File: config.mk
export PLATFORM = ihp-sg13g2
export DESIGN_NAME = bitstuff_encode
export DESIGN_NICKNAME = d
export VERILOG_FILES = /design/src/rtl/bitstuff_encode.sv
export SDC_FILE = /design/constraint.sdc
export NUM_CORES = 1
export LEC_CHECK = 0
export ABC_CLOCK_PERIOD_IN_PS = 1600
export CAP_MARGIN = 20
export CORE_AREA = 20 20 83 86
export CTS_CLUSTER_SIZE = 7
export DETAILED_ROUTE_END_ITERATION = 6
export DIE_AREA = 0 0 103 106
export DONT_BUFFER_PORTS = 1
export HOLD_SLACK_MARGIN = 0.02
export PLACE_DENSITY = 0.67
export SYNTH_ARGS = -nofsm -noshare
export SYNTH_HDL_FRONTEND = slang
export SYNTH_SLANG_ARGS = --single-unit
File: constraint.sdc
create_clock -name clock -period 1.6 [get_ports clock]
set_input_delay 0.08 -clock clock [delete_from_list [all_inputs] [get_ports clock]]
set_output_delay 0.08 -clock clock [all_outputs]
set_load 0.02 [all_outputs]
File: src/rtl/bitstuff_encode.sv
// bitstuff_encode: USB-style bit stuffer between a packet serializer and an
// NRZI encoder. A 0 is inserted after every ONES_MAX consecutive 1s in a
// packet. Upstream is stalled with in_pause for the cycle in which the
// stuffed 0 is produced. Outputs are registered and follow an accepted bit
// by one clock.
module bitstuff_encode #(
    parameter int ONES_MAX = 6
) (
    input  logic       clock,
    input  logic       reset_n,
    input  logic       in_valid,
    input  logic       in_bit,
    input  logic       in_last,
    output logic       in_pause,
    output logic       out_valid,
    output logic       out_bit,
    output logic       out_last,
    output logic [7:0] stuff_cnt
);

    typedef enum logic [1:0] {
        IDLE  = 2'd0,
        SEND  = 2'd1,
        STUFF = 2'd2
    } state_t;

    // Run length that triggers a stuff, held in the 3-bit ones counter domain.
    localparam logic [2:0] ONES_LIMIT = 3'(ONES_MAX - 1);

    state_t     state;
    logic [2:0] ones_cnt;
    logic       pend_last;

    logic [2:0] ones_base;
    logic [2:0] ones_inc;
    logic       stuff_now;

    // Saturating increment for the per-packet stuff counter.
    function automatic logic [7:0] sat_inc8(input logic [7:0] value);
        logic [7:0] result;
        if (value == 8'd255) begin
            result = 8'd255;
        end else begin
            result = value + 8'd1;
        end
        return result;
    endfunction

    // Stall upstream only while the stuffed 0 is being generated.
    assign in_pause = (state == STUFF);

    // Evaluate the incoming bit against the current run; a new packet starts from 0.
    always_comb begin
        ones_base = 3'd0;
        ones_inc  = 3'd0;
        stuff_now = 1'b0;
        if (state == SEND) begin
            ones_base = ones_cnt;
        end else begin
            ones_base = 3'd0;
        end
        ones_inc  = ones_base + 3'd1;
        stuff_now = in_bit && (ones_base == ONES_LIMIT);
    end

    // Stuffing FSM with registered output stage and packet statistics.
    always_ff @(posedge clock or negedge reset_n) begin
        if (!reset_n) begin
            state     <= IDLE;
            ones_cnt  <= 3'd0;
            pend_last <= 1'b0;
            stuff_cnt <= 8'd0;
            out_valid <= 1'b0;
            out_bit   <= 1'b0;
            out_last  <= 1'b0;
        end else begin
            case (state)
                IDLE, SEND: begin
                    if (in_valid) begin
                        // Accept a packet bit; IDLE acceptance opens a new packet.
                        if (state == IDLE) begin
                            stuff_cnt <= 8'd0;
                        end else begin
                            stuff_cnt <= stuff_cnt;
                        end
                        out_valid <= 1'b1;
                        out_bit   <= in_bit;
                        if (stuff_now) begin
                            // End of a full run: the stuffed 0 follows and
                            // takes over the last marker if this bit had it.
                            state     <= STUFF;
                            ones_cnt  <= 3'd0;
                            pend_last <= in_last;
                            out_last  <= 1'b0;
                        end else begin
                            if (in_bit) begin
                                ones_cnt <= ones_inc;
                            end else begin
                                ones_cnt <= 3'd0;
                            end
                            pend_last <= 1'b0;
                            out_last  <= in_last;
                            if (in_last) begin
                                state <= IDLE;
                            end else begin
                                state <= SEND;
                            end
                        end
                    end else begin
                        // No input: IDLE stays quiet, SEND treats it as an abort.
                        state     <= IDLE;
                        ones_cnt  <= 3'd0;
                        pend_last <= 1'b0;
                        stuff_cnt <= stuff_cnt;
                        out_valid <= 1'b0;
                        out_bit   <= 1'b0;
                        out_last  <= 1'b0;
                    end
                end
                STUFF: begin
                    // Emit the stuffed 0 regardless of upstream activity.
                    out_valid <= 1'b1;
                    out_bit   <= 1'b0;
                    out_last  <= pend_last;
                    stuff_cnt <= sat_inc8(stuff_cnt);
                    ones_cnt  <= 3'd0;
                    pend_last <= 1'b0;
                    if (pend_last) begin
                        state <= IDLE;
                    end else if (in_valid) begin
                        state <= SEND;
                    end else begin
                        state <= IDLE;
                    end
                end
                default: begin
                    state     <= IDLE;
                    ones_cnt  <= 3'd0;
                    pend_last <= 1'b0;
                    stuff_cnt <= 8'd0;
                    out_valid <= 1'b0;
                    out_bit   <= 1'b0;
                    out_last  <= 1'b0;
                end
            endcase
        end
    end

endmodule
==> results.py, run 1 <==
metrics = {
    "clocking": {
        "cts_setup_buffers": 0,
        "clk_latency_ps": 190,
        "cts.sinks": 17,
        "ctsHtreeMaxLevel": 2,
        "cts_buffer_depth": 2,
        "cts_buffers": 5,
        "clk_pin_slew_ps": 50,
        "ctsResizeCount": 0,
        "cts_tree": "built",
        "clock-root-buffer": "buf_2",
    },
    "power_and_ir_drop": {
        "power.share.switching": 0.146,
        "ir_drop_uv": 2010,
        "power.density_mw_per_mm2": 475,
        "comb_power_share": 0.033,
        "p_leak_nw": 140,
        "seqPwrFrac": 0.758,
        "power.internal_mw": 0.656,
        "clockPowerShare": 0.209,
        "switching_power_mw": 0.112,
    },
    "drt": {
        "route.detailed.drc": 0,
        "drt_iter0_markers": 62,
        "wl_um": 2530,
        "vias": 640,
        "drt_first_pass_iters": 4,
        "ant_nets": 0,
        "vias_per_cell": 6.46,
        "post_drt_wl_per_cell_um": 25.5,
    },
    "die": {
        "ios": 17,
        "start_util": 0.401,
        "rows": 16,
        "tap_cells": 0,
        "die_area_mm2": 0.0109,
        "core_mm2": 0.00377,
        "die_h_um": 106,
        "die_w_um": 103,
    },
    "timing": {
        "finalCritPeriodShare": 0.655,
        "setup_viol": 0,
        "rsz0062_at_grt": "no",
        "worstMarginPinSlew_ps": 221,
        "hold_violations": 0,
        "slew_viol_final": 0,
        "min_period_ps": 1050,
        "clock_skew_ps": 2.62,
        "relSlewSlack": 0.912,
        "fmax_mhz": 955,
        "drv_fanout": 0,
        "tns_ps": 0,
    },
    "global_routing": {
        "grt_pass1_vias": 657,
        "antenna_found_initial": 0,
        "grt_overflow": 0,
        "grt_usage": 0.0360,
        "grt_pass1_wl_um": 4090,
        "grt_max_degree": 18,
    },
    "cells_and_area": {
        "areaGrowthSynthToFinish_pct": 6.71,
        "regArea_um2": 833,
        "diodes": 0,
        "drive_gt1_frac": 0.0909,
        "nFillCells": 233,
        "fin_nets": 103,
        "utilization": 0.428,
        "multi_input_area_um2": 619,
    },
    "critical_path": {
        "reg2reg_from": "stuff_cnt[0]",
        "worst-path-buf-inv": 0,
        "critPathMaxFanout": 8,
        "cp_top_family": "simple AND/OR/NAND/NOR gates",
        "slowest_stage": "dfrbpq_1",
        "reg2reg_slack_ps": 550,
        "crit_required_ps": 1660,
        "cp-start-kind": "flip-flop",
        "cp_slowest_stage_delay_ps": 310,
        "critPathKind": "flip-flop to flip-flop",
        "r2r-end": "stuff_cnt[5]",
        "cp-end-kind": "flip-flop",
        "rr_worst_depth": 4,
        "path_cells": "and4_1, nand3_1, nor2b_1, nor3_1",
        "cp.arrival_ps": 1110,
    },
    "logic_synthesis": {
        "ys_ff_latch": 17,
        "synth.avg_cell_area_um2": 17.4,
        "synth_ff_type": "dfrbpq_1",
        "ys_seq_area_frac": 0.550,
        "synth_nets": 92,
        "yosysWarnings": 1,
        "syn-cell-area_mm2": 0.00152,
        "postSynthCellCount": 87,
        "yosysUniqueCellTypes": 24,
    },
    "hold_path": {
        "hold_end": "out_bit",
        "hold_path_class": "input port to flip-flop",
        "hp-start": "in_bit",
        "min_delay_path_depth": 2,
    },
    "run_status": {
        "outcome": "finished clean",
    },
    "job": {
        "drv_cap": 0,
    },
    "placed_design": {
        "portBuffers": 0,
        "dp_hpwl_um": 1810,
        "place_congestion": 0.498,
    },
}
timing repair:
action,CTS,global route
hold endpoints to repair,23,0
endpoints found under the setup margin,0,0
hold buffers,3,0
metal layers:
metal   global-route usage  wire length (um)  vias up
Metal3              0.0560              1190       12
Metal2              0.0938              1300      291
Metal1                   -                 -      337
Metal4                   0                38        0
Metal5                   0                 0        -
flip-flops by register name, summed over array words and instances (netlist names):
register   count
stuff_cnt      8
ones_cnt       3
state          2
out_bit        1
out_last       1
out_valid      1
pend_last      1
metrics by stage:
step	instances	power [mW]	setup slack (ps)	cell area [um^2]	hold WS (ps)
after floorplan	87	0.602	654	1520	167
after global placement	86	0.605	602	1490	171
after detailed placement	86	0.605	575	1490	170
after CTS	97	0.773	550	1600	83.0
after global routing	99	0.795	468	1620	76.0
final	99	0.768	553	1620	87.4
cells by family (layout without fill, tap and decap cells):
kind of cell              count (synthesis)  in the layout  share of synthesized area
and+or+nand+nor                          42             42                      0.265
DFF                                      17             17                      0.550
xor gates and xnor gates                  1              1                    0.00958
AOI/OAI and AO/OA                        20             20                      0.134
buffers and inverters                     7             19                     0.0419
synthesized netlist by cell type (2+ instances only):
cell | instances | share of area
or2_1 | 3 | 0.018
nand2_1 | 6 | 0.029
and4_1 | 3 | 0.029
inv_1 | 4 | 0.014
dfrbpq_1 | 17 | 0.55
nor2b_1 | 3 | 0.018
o21ai_1 | 7 | 0.042
a21o_1 | 4 | 0.034
nand3_1 | 5 | 0.030
nor3_1 | 5 | 0.030
and2_1 | 6 | 0.036
nand4_1 | 2 | 0.014
a21oi_1 | 7 | 0.042
nand2b_1 | 5 | 0.030
cell type report:
cell class,count,share of cell area
Clock buffer,5,0.0281
Sequential cell,17,0.515
Timing Repair Buffer,5,0.0393
Multi-Input combinational cell,63,0.383
Inverter,6,0.0247
Clock inverter,3,0.0101
power groups by stage:
stage | Sequential [mW] | Combinational, mW | Clock (mW)
2_1_floorplan | 0.591 | 0.0112 | 0
3_3_place_gp | 0.592 | 0.0135 | 0
3_5_place_dp | 0.592 | 0.0135 | 0
4_1_cts | 0.582 | 0.0241 | 0.166
5_1_grt | 0.582 | 0.0285 | 0.185
6_report | 0.582 | 0.0253 | 0.160
how the worst max path moves through the flow:
stage	from	to	slack [ps]	cells after the start
after detailed placement	stuff_cnt[0]	stuff_cnt[5]	570	4
final	stuff_cnt[0]	stuff_cnt[5]	550	4
after global routing	stuff_cnt[0]	stuff_cnt[5]	470	4
after CTS	stuff_cnt[0]	stuff_cnt[5]	550	4
after floorplan	stuff_cnt[0]	stuff_cnt[6]	650	5
after global placement	stuff_cnt[0]	stuff_cnt[6]	600	4
cell usage in the layout, fill, tap and decap left out:
master / Yosys / layout
xnor2_1: 1 / 1
buf_2: 0 / 5
nand4_1: 2 / 2
and3_1: 1 / 1
o21ai_1: 7 / 7
buf_1: 0 / 2
a21o_2: 1 / 1
a21o_1: 4 / 4
nor3_1: 5 / 5
and2_1: 6 / 6
nand2_1: 6 / 6
inv_4: 1 / 1
nor2b_1: 3 / 3
nor4_1: 1 / 1
nand2b_1: 5 / 5
inv_2: 1 / 1
inv_1: 4 / 7
a22oi_1: 1 / 1
dlygate4sd3_1: 0 / 3
a21oi_1: 7 / 7
or2_1: 3 / 3
nand3_1: 5 / 5
nand2_2: 1 / 1
and4_1: 3 / 3
dfrbpq_1: 17 / 17
nand3b_1: 1 / 1
Power figures use the tool's default switching activity.
==> inputs of run 2 (changes only) <==
ABC_CLOCK_PERIOD_IN_PS = 1000   (was 1600)
clock period = 1 ns   (was 1.6 ns; I/O delays follow)
==> results.py, run 2 (synthesis gave the netlist of run 1 again) <==
metrics = {
    "placed_design": {
        "dp_hpwl_um": 2050,
        "portBuffers": 0,
        "place_congestion": 0.500,
    },
    "die": {
        "start_util": 0.401,
        "die_h_um": 106,
        "die_w_um": 103,
        "die_area_mm2": 0.0109,
        "core_mm2": 0.00377,
        "rows": 16,
        "tap_cells": 0,
        "ios": 17,
    },
    "timing": {
        "finalCritPeriodShare": 0.940,
        "drv_fanout": 0,
        "hold_slack_ps": 51.5,
        "hold_violations": 0,
        "clock_skew_ps": 5.33,
        "relSlewSlack": 0.893,
        "fmax_mhz": 1060,
        "worstMarginPinSlew_ps": 267,
        "slew_viol_final": 0,
        "setup_viol": 0,
        "min_period_ps": 940,
    },
    "cells_and_area": {
        "final_common_cell": "dfrbpq_1",
        "areaGrowthSynthToFinish_pct": 12.7,
        "utilization": 0.452,
        "nFillCells": 231,
        "regArea_um2": 836,
        "diodes": 0,
        "drive_gt1_frac": 0.139,
        "final_cell_mix": "dfrbpq_1, buf_1, o21ai_1, inv_1, a21oi_1",
        "largest_register": "stuff_cnt",
        "multi_input_area_um2": 639,
        "reg.largest.list": "stuff_cnt (8), ones_cnt (3), state (2)",
        "fin_nets": 112,
        "largest_reg_flops": 8,
    },
    "critical_path": {
        "cp-startpoint": "state[1]",
        "crit_path_frequent_cell": "o21ai_1",
        "critPathKind": "flip-flop to flip-flop",
        "reg2reg_slack_ps": 60,
        "path_cells": "nand2b_1, o21ai_1, or2_1, o21ai_1",
        "cp_top_family": "compound AO/OA/AOI/OAI gates",
        "rr_worst_depth": 4,
        "reg2reg_from": "state[1]",
        "crit_required_ps": 1070,
        "cp_slowest_stage_delay_ps": 250,
        "critPathCapture": "stuff_cnt[7]",
        "cp.arrival_ps": 1010,
        "cp-end-kind": "flip-flop",
        "r2r-end": "stuff_cnt[7]",
        "worst-path-buf-inv": 0,
        "critPathMaxFanout": 8,
        "path_depth": 4,
        "cp-start-kind": "flip-flop",
        "slowest_stage": "dfrbpq_1",
    },
    "global_routing": {
        "antenna_found_initial": 0,
        "grt_pass1_vias": 682,
        "grt_max_degree": 18,
        "grt_overflow": 0,
        "grt_pass1_wl_um": 4440,
        "grt_usage": 0.0391,
    },
    "clocking": {
        "clock-root-buffer": "buf_2",
        "cts_buffers": 5,
        "clk_pin_slew_ps": 50,
        "cts.sinks": 17,
        "cts_buffer_depth": 2,
        "clk_latency_ps": 190,
        "ctsHtreeMaxLevel": 2,
        "cts_tree": "built",
    },
    "power_and_ir_drop": {
        "power_mw": 1.24,
        "power.density_mw_per_mm2": 724,
        "ir_drop_uv": 3650,
        "p_leak_nw": 135,
    },
    "drt": {
        "drt_iter0_markers": 19,
        "route.detailed.drc": 0,
        "wl_um": 2960,
        "vias_per_cell": 6.52,
        "vias": 704,
        "ant_nets": 0,
        "drt_first_pass_iters": 4,
        "post_drt_wl_per_cell_um": 27.4,
    },
    "hold_path": {
        "hold_path_class": "input port to flip-flop",
    },
    "job": {
        "drv_cap": 0,
    },
    "run_status": {
        "outcome": "finished clean",
    },
}
## run 2: cell count changes in the layout (fill, tap and decap cells not counted)
cell | previous run | this run
nor4_1 | 1 | 0
nor3_1 | 5 | 4
dfrbpq_1 | 17 | 15
dfrbpq_2 | 0 | 2
and4_2 | 0 | 1
buf_2 | 5 | 6
buf_1 | 2 | 10
and4_1 | 3 | 2
nor3_2 | 0 | 1
nor4_2 | 0 | 1
## run 2: worst min path at each step
stage / startpoint / endpoint / slack (ps) / depth (start not counted)
6_report: in_bit / out_bit / 50 / 2
5_1_grt: in_bit / out_bit / 40 / 2
4_1_cts: in_bit / out_bit / 50 / 2
3_5_place_dp: in_last / pend_last / 140 / 1
3_3_place_gp: in_valid / state[0] / 140 / 1
2_1_floorplan: in_last / pend_last / 140 / 1
## run 2: where the power goes
group	switching [mW]	internal, mW	total (mW)
Combinational	0.0240	0.0182	0.0422
Clock	0.153	0.108	0.261
Sequential	0.00922	0.923	0.932
## run 2: worst register-to-register path, delay by kind of cell, from the launching register on
family             cells  stage delay [ps]
and+or+nand+nor        2              270
DFF                    1              250
AOI/OAI and AO/OA      2              300
## run 2: stage by stage
| stage | setup TNS (ps) | worst slack [ps] | cells | instance area (um^2) |
|---|---|---|---|---|
| finish | 0 | 60.4 | 108 | 1710 |
| CTS | 0 | 6.72 | 106 | 1670 |
| global placement | 0 | 129 | 95 | 1560 |
| global route | -6.14 | -6.14 | 108 | 1710 |
| floorplan | 0 | 54.5 | 87 | 1520 |
| detailed placement | 0 | 16.9 | 95 | 1560 |
## run 2: what timing repair did
action / in CTS / in global routing
gates resized for setup: 0 / 6
hold buffers: 3 / 0
setup buffers: 0 / 0
setup endpoints to repair: 0 / 10
endpoints found under the hold margin: 23 / 0
## run 2: cell type report
class	count	area share
Inverter	6	0.0234
Clock inverter	3	0.00956
Timing Repair Buffer	14	0.0765
Clock buffer	5	0.0266
Multi-Input combinational cell	63	0.374
Sequential cell	17	0.490
## run 2: layer usage
layer   wire length [um]  global-route usage  up-vias  share of wire
Metal5                 7                   0        -         0.0024
Metal4               102            0.000920        2          0.035
Metal3              1290              0.0616       24           0.44
Metal2              1550              0.0998      320           0.53
Metal1                 -                   -      358              -
